==> src/rtl/mult_arbiter_pkg.sv <==
// Shared widths, slot state and requester index type for the two-port
// arbitrated fixed-point multiplier.
package mult_arbiter_pkg;

  localparam int WIDTH_DEF = 8;
  localparam int FRAC_DEF  = 4;
  localparam int NUM_REQ   = 2;

  typedef enum logic {
    EMPTY = 1'b0,
    FULL  = 1'b1
  } slot_state_e;

  typedef logic req_idx_t;

  function automatic logic [NUM_REQ-1:0] req_onehot(input req_idx_t r);
    req_onehot    = '0;
    req_onehot[r] = 1'b1;
  endfunction

endpackage

==> src/rtl/mult_arbiter_if.sv <==
// Operand and result handshake bundle. The a_i LSB weight is 2^-frac_p,
// so product_o carries frac_p fractional bits as well.
interface mult_arbiter_if
  import mult_arbiter_pkg::*;
#(
  parameter int width_p = WIDTH_DEF,
  parameter int frac_p  = FRAC_DEF
);

  logic [NUM_REQ-1:0]                       valid_i;
  logic [NUM_REQ-1:0]                       ready_o;
  logic [NUM_REQ-1:0][width_p+frac_p-1:0]   a_i;
  logic [NUM_REQ-1:0][width_p-1:0]          b_i;
  logic [NUM_REQ-1:0]                       valid_o;
  logic [NUM_REQ-1:0]                       ready_i;
  logic [2*width_p+frac_p-1:0]              product_o;

  modport master (
    output valid_i, a_i, b_i, ready_i,
    input  ready_o, valid_o, product_o
  );

  modport slave (
    input  valid_i, a_i, b_i, ready_i,
    output ready_o, valid_o, product_o
  );

endinterface

==> src/rtl/mult_arbiter_multiplier.sv <==
// Full-precision unsigned combinational multiplier.
module mult_arbiter_multiplier #(
  parameter int a_w = 12,
  parameter int b_w = 8
) (
  input  logic [a_w-1:0]     a_i,
  input  logic [b_w-1:0]     b_i,
  output logic [a_w+b_w-1:0] product_o
);

  localparam int P_W = a_w + b_w;

  assign product_o = P_W'(a_i) * P_W'(b_i);

endmodule

==> src/rtl/mult_arbiter.sv <==
// Two requesters share one multiplier behind a round-robin grant and a
// single result slot; a drain and a new accept may share a cycle.
module mult_arbiter
  import mult_arbiter_pkg::*;
#(
  parameter int width_p = WIDTH_DEF,
  parameter int frac_p  = FRAC_DEF
) (
  input  logic          clk_i,
  input  logic          reset_ni,
  mult_arbiter_if.slave bus
);

  localparam int A_W = width_p + frac_p;
  localparam int P_W = 2*width_p + frac_p;

  slot_state_e         state_q, state_d;
  req_idx_t            owner_q, last_q, grant;
  logic [P_W-1:0]      prod_q, mult_out;
  logic [A_W-1:0]      a_sel;
  logic [width_p-1:0]  b_sel;
  logic [NUM_REQ-1:0]  ready;
  logic                any_valid, slot_free, accept;

  // Contention goes to whoever did not win last time.
  always_comb begin
    grant = 1'b0;
    unique case (bus.valid_i)
      2'b01:   grant = 1'b0;
      2'b10:   grant = 1'b1;
      2'b11:   grant = ~last_q;
      default: grant = 1'b0;
    endcase
  end

  assign any_valid = |bus.valid_i;
  // ready_i on a non-owner bit is deliberately ignored here.
  assign slot_free = (state_q == EMPTY) || bus.ready_i[owner_q];

  always_comb begin
    ready = '0;
    if (reset_ni && any_valid)
      ready[grant] = slot_free;
  end

  assign accept = bus.valid_i[grant] && ready[grant];
  assign a_sel  = bus.a_i[grant];
  assign b_sel  = bus.b_i[grant];

  mult_arbiter_multiplier #(
    .a_w (A_W),
    .b_w (width_p)
  ) u_mult (
    .a_i       (a_sel),
    .b_i       (b_sel),
    .product_o (mult_out)
  );

  always_comb begin
    state_d = state_q;
    unique case (state_q)
      EMPTY: if (accept) state_d = FULL;
      FULL: begin
        if (accept)                     state_d = FULL;
        else if (bus.ready_i[owner_q])  state_d = EMPTY;
      end
      default: state_d = EMPTY;
    endcase
  end

  always_ff @(posedge clk_i or negedge reset_ni) begin
    if (!reset_ni) state_q <= EMPTY;
    else           state_q <= state_d;
  end

  always_ff @(posedge clk_i or negedge reset_ni) begin
    if (!reset_ni) begin
      prod_q  <= '0;
      owner_q <= 1'b0;
      last_q  <= 1'b1;
    end else if (accept) begin
      prod_q  <= mult_out;
      owner_q <= grant;
      last_q  <= grant;
    end
  end

  assign bus.ready_o   = ready;
  assign bus.valid_o   = (state_q == FULL) ? req_onehot(owner_q) : '0;
  assign bus.product_o = prod_q;

endmodule

==> src/flat_wrapper.sv <==
// flat-port wrapper written by rule: the top's interface ports become plain ports
module mult_arbiter_flat import mult_arbiter_pkg::*;
#(
  parameter int width_p = WIDTH_DEF,
  parameter int frac_p  = FRAC_DEF
)
  (clk_i, reset_ni, bus_valid_i, bus_a_i, bus_b_i, bus_ready_i, bus_ready_o, bus_valid_o, bus_product_o);
  mult_arbiter_if #(.width_p(width_p), .frac_p(frac_p)) bus_i ();
  input  logic clk_i;
  input  logic reset_ni;
  input wire logic [$bits(bus_i.valid_i)-1:0] bus_valid_i;
  input wire logic [$bits(bus_i.a_i)-1:0] bus_a_i;
  input wire logic [$bits(bus_i.b_i)-1:0] bus_b_i;
  input wire logic [$bits(bus_i.ready_i)-1:0] bus_ready_i;
  output wire logic [$bits(bus_i.ready_o)-1:0] bus_ready_o;
  output wire logic [$bits(bus_i.valid_o)-1:0] bus_valid_o;
  output wire logic [$bits(bus_i.product_o)-1:0] bus_product_o;
  assign bus_i.valid_i = bus_valid_i;
  assign bus_i.a_i = bus_a_i;
  assign bus_i.b_i = bus_b_i;
  assign bus_i.ready_i = bus_ready_i;
  assign bus_ready_o = bus_i.ready_o;
  assign bus_valid_o = bus_i.valid_o;
  assign bus_product_o = bus_i.product_o;
  mult_arbiter #(.width_p(width_p), .frac_p(frac_p)) u_core (.clk_i(clk_i), .reset_ni(reset_ni), .bus(bus_i));
endmodule
==> config.mk <==
export PLATFORM = ihp-sg13g2
export DESIGN_NAME = mult_arbiter_flat
export DESIGN_NICKNAME = d
export VERILOG_FILES = /design/src/rtl/mult_arbiter_pkg.sv /design/src/rtl/mult_arbiter_if.sv /design/src/rtl/mult_arbiter_multiplier.sv /design/src/rtl/mult_arbiter.sv /design/src/flat_wrapper.sv
export SDC_FILE = /design/constraint.sdc
export NUM_CORES = 1
export LEC_CHECK = 0
export BUFFER_PORTS_ARGS = -buffer_cell sg13g2_buf_2
export CORE_AREA = 17 17 141 144
export DETAILED_ROUTE_END_ITERATION = 8
export DIE_AREA = 0 0 158 161
export PLACE_DENSITY = 0.86
export SKIP_LAST_GASP = 1
export SLEW_MARGIN = 15
export SYNTH_ARGS = -nofsm -noshare
export SYNTH_HDL_FRONTEND = slang
export SYNTH_HIERARCHICAL = 1
export SYNTH_SLANG_ARGS = --single-unit
export TNS_END_PERCENT = 20
==> constraint.sdc <==
create_clock -name clk_i -period 6.5 [get_ports clk_i]
set_input_delay 0.65 -clock clk_i [delete_from_list [all_inputs] [get_ports clk_i]]
set_output_delay 0.65 -clock clk_i [all_outputs]
set_load 0.02 [all_outputs]
## Yosys cells after proc, flatten, opt, wreduce, memory -nomap -nowiden

Index checks and enable logic that the tools add are counted.

| word-level totals | value |
|---|---|
| register bits | 23 |
| bits of input ports | 46 |
| output and inout port bits | 24 |
| logic and storage cells | 41 |

| cells by class | value |
|---|---|
| $mul | 1 |
| magnitude comparators | 4 |
| equal/unequal tests | 2 |
| mux-type cells | 21 |
| bitwise operators | 3 |
| reduce and logical (&&, ||, !) cells | 6 |

Operators by type and width:

| kind | count |
|---|---|
| $mux 12 | 2 |
| $mul 12x8->20 | 1 |
| $mux 8 | 2 |
| $mux 1 | 11 |
| $eq 2x2->1 const B | 2 |
| $logic_and 1x1->1 | 4 |
| $lt 1x2->1 const B | 2 |
| $mux 2 | 2 |
| $pmux 1 s2 | 2 |
| $and 2x2->2 | 1 |
| $demux 1 s1 | 2 |
| $ge 1x1->1 const B | 2 |
| $not 1->1 | 2 |
| $reduce_or 2->1 | 1 |
| $logic_or 1x1->1 | 1 |

## Depth between registers and ports, before layout

Gate-level depths: netlist of run 1.

| depth | value |
|---|---|
| depth in word-level cells | 13 |
| depth in mapped cells | 27 |
| gate-level depth less buffers | 21 |

## Cells and area by module

The synthesis of run 1 kept the hierarchy.

Modules (own cells, without submodules):

| module | instances | cells an instance | area each (sq um) | sequential area each (sq um) |
|---|---|---|---|---|
| mult_arbiter_multiplier | 1 | 742 | 7750.2 | 0.0 |
| mult_arbiter | 1 | 90 | 2115.6 | 1126.7 |

## Worst setup path after synthesis of run 1

Ideal clock, no wire load.

| timing path | value |
|---|---|
| path kind | input to register |
| start | in bus_valid_i[0] |
| end | reg u_core.prod_q[17] (netlist: u_core/bus.product_o[17]) |
| setup time | 122 ps |
| data arrival time | 3643 ps |
| data required time | 6378 ps |
| slack | 2735 ps |
| stages on the path | 26 |
| path buffers | 5 |
| path through | inv_1 -> o21ai_1 -> buf_1 -> buf_2 -> mux2_1 -> buf_8 -> buf_16 -> nand2_1 -> xor2_1 -> xor2_1 -> a21oi_1 -> a22oi_1 -> xor2_1 -> xnor2_1 -> xnor2_1 -> a22oi_1 -> a21oi_2 -> nand3_1 -> buf_4 -> and3_1 -> nor4_2 -> a21oi_2 -> a221oi_1 -> o21ai_1 -> xnor2_1 -> mux2_1 |

| on the way | value |
|---|---|
| elaborated cells on any way between the ends | 22 |
| classes of those cells | mul (1); order compare (2); eq/ne (2); mux (12); bitwise (1); reduce/logical (4) |

RTL lines:

| what | line | source |
|---|---|---|
| start: declaration | flat_wrapper.sv:11 | `input wire logic [$bits(bus_i.valid_i)-1:0] bus_valid_i;` |
| $eq 2x2->1 | mult_arbiter.sv:28 | `unique case (bus.valid_i)` |
| $pmux 1 s2 * | mult_arbiter.sv:28 |  |
| $mux 8 (not written as such) * (2 in series) | mult_arbiter.sv:48 | `assign b_sel = bus.b_i[grant];` |
| via u_core.b_sel[4] | mult_arbiter.sv:21 | `logic [width_p-1:0] b_sel;` |
| $mul 12x8->20 * | mult_arbiter_multiplier.sv:13 | `assign product_o = P_W'(a_i) * P_W'(b_i);` |
| via u_core.mult_out[17] | mult_arbiter.sv:19 | `logic [P_W-1:0] prod_q, mult_out;` |
| end signal: assignment | mult_arbiter.sv:82 | `prod_q <= mult_out;` |
| end: declaration | mult_arbiter.sv:19 |  |

The timed path passes the listed nets; every way through them passes the cells marked *. The select of a mux whose other input is x is not followed.
A chain may end at the register's enable or synchronous reset.

## Final worst setup path of run 1

Ends and elaborated chain as after synthesis.

==> run metrics, run 1 <==
status finished, final reports clean; DR vias between 5000 and 6000; PD cells around 230 nW/um^2; WP data required 6.58 ns; startpoint types input pin; row count 33; Clk pin slew, worst setup/hold paths 0.05 ns; fin nets 943; Die Ht 161 microns; Synth Warn # 5; most common cell after layout, fill and taps aside nand2_1; cell area after placement 10100 sq um; Iter 0 DRT Violations 432; largest net degree at the start of global routing 9; CP Data Arrival Time about 4.8 ns; Clock Path Buffers 2; CTS Buf Count 5; Chip Width 158 microns; layout cell share with drive strength beyond 1 9.82%; cell internal pwr 1.17 mW; post-route insts no fill 896; Metal4 WL post-DR roughly 920 microns; # port buffers 69; RSZ-0062 raised after global routing no; Final Critical Period 4.70 ns; Worst R2R Path Depth 21; placed cells a little under 900; area leader, netlist xnor2_1; clk sinks 23; Slew Limit Fails 0; Post-CTS Repair Setup Buffers 0; setup tns final 0 ns; clk root buf buf_4; Syn Inst Count 832; post-cts sizing count 0; DR WL Metal3 8620 microns; switching pwr 1.12 mW; Syn Nets 878; Metal2 wire length 9450 microns; drt wl/cell 21.2 microns; Antenna Cells 0; vias in the first global route ~5600; Synth area leaders xnor2_1, dfrbpq_1, nand2_1, mux2_1, xor2_1; setup skew after layout ~0.0044 ns; synthesized flop and latch total 23; # Max-Cap Violations 0; fmax ~0.21 GHz; worst hold path depth 1; share of the synthesized area in the top cell type 14.9%; max-fanout violation count 0; number of library cell types mapped by synthesis 34; drt first pass iters 4; Crit Path Class input pin to flop; part of the power in combinational logic 83.3%; HP Class flop to flop; total grt overflow 0; peak supply drop slightly below 6000 uV; Well Taps 0; area delta synth->final 2.68%; fin area 10100 sq um; initial antenna violation count 0; Post-Syn Area 9870 sq um; dpl hpwl around 16000 microns; global-route wire length before repair 31700 microns; Antenna Nets Post-Route 0; Slew HR 79.0%; H-tree Lvls 2; CP Capture Type flop; syn_area_per_cell between 10 and 15 sq um; Net Sw Frac between 40% and 50%; register area share after synthesis 11.4%; commonest cells after routing, fill and taps aside nand2_1, xnor2_1, o21ai_1; CTS tree built; fin crit share 72.3%; routed vias/inst 6.42; starting density of the core 64.1%; slew at the pin closest to its max-slew limit 0.527 ns; Final Hold Fails 0; die area 25400 sq um; I/O Pins 70; Final GP Congestion 0.589; DRC viols 0; Core Area between 15000 and 20000 sq um; Clock Latency Late Sink 0.19 ns; crit-path max FO 8; drt total wl 19000 microns; Clk pwr share 2.6%; leak pwr 373 nW; hold_buf cts 0; gr usage total between 10% and 20%; final setup vio count 0; share of power burned in registers 14.2%
layout make-up:
class / instances / area, sq um
multi-input cells: 730 / 7840
fillers: 858 / 5260
inverters: 20 / 109
clock buffers: 5 / 72.6
repair buffers: 117 / 974
clock inverters: 1 / 5.44
flip-flops and latches: 23 / 1130
registers in the layout, indices dropped and copies added (netlist names):
register and cells:
u_core/last_q 1, u_core/bus.product_o 20, u_core/state_q 1, u_core/owner_q 1
through the flow:
step / hold slack (ns) / setup slack, ns / total power, mW / util (%)
2_1_floorplan: 0.283 / 2.74 / 1.95 / -
5_1_grt: 0.327 / 1.35 / 2.49 / 65.8
3_5_place_dp: 0.309 / 1.63 / 2.20 / 65.3
4_1_cts: 0.321 / 1.84 / 2.26 / 65.8
6_report: 0.317 / 1.80 / 2.28 / 65.8
3_3_place_gp: 0.298 / 1.78 / 2.11 / 65.3
critical path, stage by stage:
cell and delay, ns:
buf_2 0.06, inv_1 0.03, o21ai_1 0.41, buf_1 0.30
mux2_1 0.23, buf_1 0.16, buf_1 0.19, nand2_1 0.13
xnor2_1 0.13, xnor2_1 0.16, xor2_1 0.34, xnor2_1 0.23
xnor2_1 0.23, xnor2_1 0.21, a21o_2 0.13, nand4_1 0.13
a22oi_1 0.23, a21o_2 0.19, a21o_1 0.13, a221oi_1 0.10
o21ai_1 0.15, xnor2_1 0.12, mux2_1 0.10
cell families (layout without fill, tap and decap cells):
kind of cell	after synthesis	count (layout)	share of synthesized area (%)
multiplexers	43	43	7.91
buffers and inverters	79	143	9.09
AO/OA/AOI/OAI	186	186	19.0
AND/OR/NAND/NOR	347	347	29.9
flip-flops	23	23	11.4
XOR/XNOR	154	154	22.7
Yosys cell counts, drive strengths merged:
master / number
buf: 59
or3: 6
nand3: 23
and4: 1
a221oi: 11
o21ai: 81
a22oi: 23
nor2: 47
xor2: 53
inv: 20
xnor2: 101
a21o: 18
mux2: 43
and3: 6
nor3: 9
nor4: 2
dfrbpq: 23
or2: 19
nand3b: 5
nor2b: 16
nand2: 139
nand4: 18
and2: 37
nand2b: 19
a21oi: 53
path summary, 6_finish.rpt:
check                                                startpoint                                    to  slack (ns)
setup / recovery                                 bus_valid_i[0]  u_core/bus.product_o[17]$_DFFE_PN0P_        1.80
max in group asynchronous                              reset_ni  u_core/bus.product_o[14]$_DFFE_PN0P_        5.31
setup reg to reg                      u_core/last_q$_DFFE_PN1P_  u_core/bus.product_o[17]$_DFFE_PN0P_        2.13
min in group asynchronous                              reset_ni             u_core/last_q$_DFFE_PN1P_        0.69
hold reg to reg            u_core/bus.product_o[10]$_DFFE_PN0P_  u_core/bus.product_o[10]$_DFFE_PN0P_        0.32
hold / removal             u_core/bus.product_o[10]$_DFFE_PN0P_  u_core/bus.product_o[10]$_DFFE_PN0P_        0.32
metal layers:
metal   up-vias  share of wire, %  GRT usage (%)
Metal2     2593                50           24.6
Metal1     2946                 -              -
Metal4        4               4.8         0.0873
Metal5        -             0.058              0
Metal3      213                45           16.3
power groups by stage:
stage / combinational, mW / sequential, mW / clock [mW]
after floorplan: 1.60 / 0.355 / 0
after global placement: 1.79 / 0.324 / 0
after detailed placement: 1.88 / 0.326 / 0
after CTS: 1.88 / 0.325 / 0.0608
after global routing: 2.10 / 0.329 / 0.0667
final: 1.90 / 0.323 / 0.0587
Power figures use the tool's default switching activity.
==> inputs of run 2 (changes only) <==
--- a/config.mk
+++ b/config.mk
@@ -6,10 +6,10 @@
 export NUM_CORES = 1
 export LEC_CHECK = 0
 export BUFFER_PORTS_ARGS = -buffer_cell sg13g2_buf_2
-export CORE_AREA = 17 17 141 144
+export CORE_AREA = 17 17 144 147
 export DETAILED_ROUTE_END_ITERATION = 8
-export DIE_AREA = 0 0 158 161
-export PLACE_DENSITY = 0.86
+export DIE_AREA = 0 0 161 164
+export PLACE_DENSITY = 0.82
 export SKIP_LAST_GASP = 1
 export SLEW_MARGIN = 15
 export SYNTH_ARGS = -nofsm -noshare
==> constraint.sdc (replaced) <==
create_clock -name clk_i -period 4.5 [get_ports clk_i]
set_input_delay 0.45 -clock clk_i [delete_from_list [all_inputs] [get_ports clk_i]]
set_output_delay 0.45 -clock clk_i [all_outputs]
set_load 0.02 [all_outputs]
==> run metrics, run 2 (synthesized netlist as in run 1, its figures left out) <==
starting density of the core 62.4% (was 64.1%); dpl hpwl 16400 microns (was 16100 microns); H-tree Lvls 2 (unchanged); hold path startpoint u_core/last_q$_DFFE_PN1P_ (was u_core/bus.product_o[10]$_DFFE_PN0P_); DR vias 5850 (was 5756); startpoint types input pin (unchanged); area occupied by multi-input gates 7840 sq um (unchanged); setup skew after layout 0.00304 ns (was 0.00440 ns); Reg-to-Reg Start u_core/last_q$_DFFE_PN1P_ (unchanged); Critical Path Max Stage Delay 0.25 ns (was 0.41 ns); area delta synth->final 4.84% (was 2.68%); part of the power in combinational logic 83.9% (was 83.3%); Chip Width 161 microns (was 158 microns); RSZ-0062 raised after global routing yes (was no); Final Hold Fails 0 (unchanged); Clk pwr share 2.4% (was 2.6%); Core Area 15800 sq um (was 15400 sq um); worst hold path depth 2 (was 1); Clk pin slew, worst setup/hold paths 0.04 ns (was 0.05 ns); fin crit share 94.9%; hold_buf cts 0 (unchanged); gr usage total 9.69% (was 10.1%); Final Critical Period 4.27 ns; clk sinks 23 (unchanged); DRC viols 0 (unchanged); final setup vio count 0 (unchanged); max reg flops 20 (unchanged); Final GP Congestion 0.587 (was 0.589); Sequential Area 1130 sq um (unchanged); CTS Buf Count 5 (unchanged); Net Sw Frac 49.0% (about the same); Worst R2R Path Depth 24 (was 21); Antenna Cells 0 (unchanged); most common cell after layout, fill and taps aside nand2_1 (unchanged); WHS Endpoint u_core/last_q$_DFFE_PN1P_ (was u_core/bus.product_o[10]$_DFFE_PN0P_); crit-path most repeated cell buf_1 (was xnor2_1); Crit Path Class input pin to flop (unchanged); # Max-Cap Violations 0 (unchanged); R2R Setup Slk 0.38 ns (was 2.13 ns); die area 26400 sq um (was 25400 sq um); CP Capture Type flop (unchanged); switching pwr 1.67 mW (was 1.12 mW); # port buffers 69 (unchanged); drt wl/cell 21.1 microns (was 21.2 microns); largest net degree at the start of global routing 9 (unchanged); PD cells 331 nW/um^2 (was 225 nW/um^2); clk root buf buf_4 (unchanged); end of the worst register-to-register path u_core/bus.product_o[18]$_DFFE_PN0P_ (was u_core/bus.product_o[17]$_DFFE_PN0P_); drt total wl 19500 microns (was 19000 microns); Worst path slowest cell mux2_1 (was o21ai_1); Clock Path Buffers 2 (unchanged); peak supply drop 12900 uV (was 5840 uV); vias in the first global route 5480 (was 5630); share of power burned in registers 13.7% (was 14.2%); Clock Latency Late Sink 0.18 ns (was 0.19 ns); drt first pass iters 4 (unchanged); Slew HR 87.6% (was 79.0%); WP data required 4.57 ns (was 6.58 ns); layout cell share with drive strength beyond 1 10.1% (was 9.82%); Post-CTS Repair Setup Buffers 0 (unchanged); Well Taps 0 (unchanged); Slew Limit Fails 0 (unchanged); Iter 0 DRT Violations 365 (was 432); cell internal pwr 1.74 mW (was 1.17 mW); # fillers 851 (was 858); CP Data Arrival Time 4.34 ns (was 4.78 ns); global-route wire length before repair 31400 microns (was 31700 microns); post-route insts no fill 924 (was 896); HP Class flop to flop (unchanged); setup tns final 0 ns (unchanged); total grt overflow 0 (unchanged); max-fanout violation count 0 (unchanged); initial antenna violation count 0 (unchanged); status finished, final reports clean (unchanged); slew at the pin closest to its max-slew limit 0.312 ns (was 0.527 ns); row count 33 (unchanged); CTS tree built (unchanged); Antenna Nets Post-Route 0 (unchanged); post-cts sizing count 0 (unchanged); I/O Pins 70 (unchanged); fmax approximately 0.23 GHz; routed vias/inst 6.33 (was 6.42); leak pwr 394 nW (was 373 nW); crit-path max FO 8 (unchanged); placed cells 906 (was 890); commonest cells after routing, fill and taps aside nand2_1, xnor2_1, o21ai_1 (unchanged); fin nets 971 (was 943); Die Ht 164 microns (was 161 microns)
## run 2: layout make-up
type	count	share of cell area [%]
inverters	20	1.05
clock inverters	1	0.0526
flip-flops and latches	23	10.9
repair buffers	145	11.5
clock buffers	5	0.702
multi-input cells	730	75.8
## run 2: per-layer routing
layer   routed length, microns  track usage [%]
Metal5                       6                0
Metal4                     812           0.0872
Metal3                    9060             15.7
Metal2                    9650             24.0
## run 2: worst max-delay path, delay by kind of cell
kind / cells / cell delay, ns
mux: 2 / 0.35
compound gates: 6 / 1.02
xor+xnor: 4 / 0.64
buf+inv: 7 / 0.91
simple gates: 7 / 0.97
## run 2: worst max-delay path by stage
stage	startpoint	end	cells past startpoint	slack, ns
floorplan	bus_valid_i[0]	u_core/bus.product_o[17]$_DFFE_PN0P_	26	0.94
global placement	bus_valid_i[0]	u_core/bus.product_o[17]$_DFFE_PN0P_	25	0.25
detailed placement	bus_valid_i[0]	u_core/bus.product_o[17]$_DFFE_PN0P_	25	0.07
CTS	bus_valid_i[0]	u_core/bus.product_o[17]$_DFFE_PN0P_	25	0.25
global route	bus_valid_i[0]	u_core/bus.product_o[18]$_DFFE_PN0P_	26	-0.08
finish	bus_valid_i[0]	u_core/bus.product_o[18]$_DFFE_PN0P_	26	0.23
## run 2: metrics by stage
| stage | area, sq um | hold slack, ns | total power, mW | setup slack, ns | utilization, % |
|---|---|---|---|---|---|
| global placement | 10200 | 0.303 | 3.08 | 0.246 | 64.4 |
| detailed placement | 10200 | 0.306 | 3.23 | 0.0687 | 64.4 |
| CTS | 10300 | 0.316 | 3.31 | 0.254 | 64.9 |
| floorplan | 9870 | 0.283 | 2.82 | 0.935 | - |
| global route | 10300 | 0.332 | 3.72 | -0.0804 | 65.4 |
| finish | 10300 | 0.318 | 3.42 | 0.228 | 65.4 |
## run 2: power groups by stage
stage	clock (mW)	sequential, mW	combinational, mW
after floorplan	0	0.512	2.31
after global placement	0	0.469	2.61
after detailed placement	0	0.472	2.75
after CTS	0.0860	0.470	2.76
after global routing	0.0940	0.478	3.15
final	0.0833	0.467	2.87
==> inputs of run 3 (changes only) <==
--- a/config.mk
+++ b/config.mk
@@ -6,10 +6,10 @@
 export NUM_CORES = 1
 export LEC_CHECK = 0
 export BUFFER_PORTS_ARGS = -buffer_cell sg13g2_buf_2
-export CORE_AREA = 17 17 144 147
+export CORE_AREA = 17 17 141 144
 export DETAILED_ROUTE_END_ITERATION = 8
-export DIE_AREA = 0 0 161 164
-export PLACE_DENSITY = 0.82
+export DIE_AREA = 0 0 158 161
+export PLACE_DENSITY = 0.86
 export SKIP_LAST_GASP = 1
 export SLEW_MARGIN = 15
 export SYNTH_ARGS = -nofsm -noshare
==> constraint.sdc (replaced) <==
create_clock -name clk_i -period 5.3 [get_ports clk_i]
set_input_delay 0.53 -clock clk_i [delete_from_list [all_inputs] [get_ports clk_i]]
set_output_delay 0.53 -clock clk_i [all_outputs]
set_load 0.02 [all_outputs]
==> run metrics, run 3 (synthesized netlist as in run 1, its figures left out) <==
status finished, final reports clean (unchanged); # Max-Cap Violations 0 (unchanged); drt wl/cell 21.6 microns (was 21.1 microns); clk root buf buf_4 (unchanged); total grt overflow 0 (unchanged); max reg flops 20 (unchanged); leak pwr 379 nW (was 394 nW); dpl hpwl 16400 microns (about the same); Iter 0 DRT Violations 388 (was 365); vias in the first global route 5558 (was 5480); Final Power 2.82 mW (was 3.42 mW); die area 25400 sq um (was 26400 sq um); I/O Pins 70 (unchanged); Metal2 wire length 9460 microns (was 9650 microns); RSZ-0062 raised after global routing no (was yes); DR vias 5790 (was 5850); fmax 0.217 GHz; Slew Limit Fails 0 (unchanged); max-fanout violation count 0 (unchanged); initial antenna violation count 0 (unchanged); row count 33 (unchanged); peak supply drop 8860 uV (was 12900 uV); Post-CTS Repair Setup Buffers 0 (unchanged); area delta synth->final 2.78% (was 4.84%); routed vias/inst 6.45 (was 6.33); hold_buf cts 0 (unchanged); CTS Buf Count 5 (unchanged); gr usage total 10.1% (was 9.69%); H-tree Lvls 2 (unchanged); setup tns final 0 ns (unchanged); Worst path slowest cell a221oi_1 (was mux2_1); CTS tree built (unchanged); startpoint types input pin (unchanged); Final Critical Period 4.61 ns; CP Data Arrival Time 4.69 ns (was 4.34 ns); layout cell share with drive strength beyond 1 9.92% (was 10.1%); Critical Path Max Stage Delay 0.45 ns (was 0.25 ns); post-cts sizing count 0 (unchanged); drt total wl 19400 microns (was 19500 microns); Fin Hold WS 0.318 ns (about the same); Metal4 WL post-DR 982 microns (was 812 microns); Clk pin slew, worst setup/hold paths 0.04 ns (about the same); PD cells 278 nW/um^2 (was 331 nW/um^2); global-route wire length before repair 31400 microns (about the same); Final GP Congestion 0.588 (was 0.587); Final Hold Fails 0 (unchanged); drt first pass iters 5 (was 4); Clock Latency Late Sink 0.19 ns (was 0.18 ns); slew at the pin closest to its max-slew limit 0.513 ns (was 0.312 ns); Slew HR 79.5% (was 87.6%); Clock Path Buffers 2 (unchanged); starting density of the core 64.1% (was 62.4%); Crit Path Class input pin to flop (unchanged); DR WL Metal3 8920 microns (was 9060 microns); largest net degree at the start of global routing 9 (unchanged); # port buffers 69 (unchanged); CP top delay family compound AO/OA/AOI/OAI gates (unchanged); Chip Width 158 microns (was 161 microns); commonest cells after routing, fill and taps aside nand2_1, xnor2_1, o21ai_1 (unchanged); Well Taps 0 (unchanged); fin util 65.9% (was 65.4%); Worst Path Buf+Inv 6 (was 7); Core Area 15400 sq um (was 15800 sq um); WP data required 5.38 ns (was 4.57 ns); DR top layer Metal4 (was Metal5); fin crit share 87.0%; most common cell after layout, fill and taps aside nand2_1 (unchanged); CP Capture Type flop (unchanged); HP Class flop to flop (unchanged); clk sinks 23 (unchanged); Die Ht 161 microns (was 164 microns); Antenna Nets Post-Route 0 (unchanged); final setup vio count 0 (unchanged); fin nets 944 (was 971); DRC viols 0 (unchanged); crit-path max FO 8 (unchanged); Antenna Cells 0 (unchanged); setup skew after layout 0.00390 ns (was 0.00304 ns)
-- run 3: per-layer routing --
layer	track usage [%]	vias up
Metal1	-	2948
Metal2	24.2	2611
Metal3	16.6	231
Metal4	0.244	0
Metal5	0	-
-- run 3: layout make-up --
cell class              instances  area [sq um]
multi-input cells             730          7840
fillers                       832          5250
flip-flops and latches         23          1130
repair buffers                118           983
inverters                      20           109
clock buffers                   5          72.6
clock inverters                 1          5.44
-- run 3: final timing paths --
kind,start,end,slack [ns],cells past startpoint
max,bus_valid_i[0],u_core/bus.product_o[17]$_DFFE_PN0P_,0.69,25
min,u_core/bus.product_o[16]$_DFFE_PN0P_,u_core/bus.product_o[16]$_DFFE_PN0P_,0.32,1
min in group asynchronous,reset_ni,u_core/bus.product_o[8]$_DFFE_PN0P_,0.56,1
max in group asynchronous,reset_ni,u_core/bus.product_o[17]$_DFFE_PN0P_,4.28,3
max reg2reg,u_core/last_q$_DFFE_PN1P_,u_core/bus.product_o[17]$_DFFE_PN0P_,0.90,23
min reg2reg,u_core/bus.product_o[16]$_DFFE_PN0P_,u_core/bus.product_o[16]$_DFFE_PN0P_,0.32,1
-- run 3: per-stage QoR --
| stage | cells | setup WS (ns) | cell area, sq um |
|---|---|---|---|
| 2_1_floorplan | 832 | 1.66 | 9870 |
| 3_3_place_gp | 891 | 0.808 | 10100 |
| 3_5_place_dp | 891 | 0.587 | 10100 |
| 4_1_cts | 897 | 0.792 | 10100 |
| 5_1_grt | 897 | 0.336 | 10100 |
| 6_report | 897 | 0.690 | 10100 |
-- run 3: report_power, final --
part	internal [mW]	total (mW)	switching, mW
clock	0.0353	0.0720	0.0364
sequential	0.367	0.396	0.0291
combinational	1.03	2.35	1.33
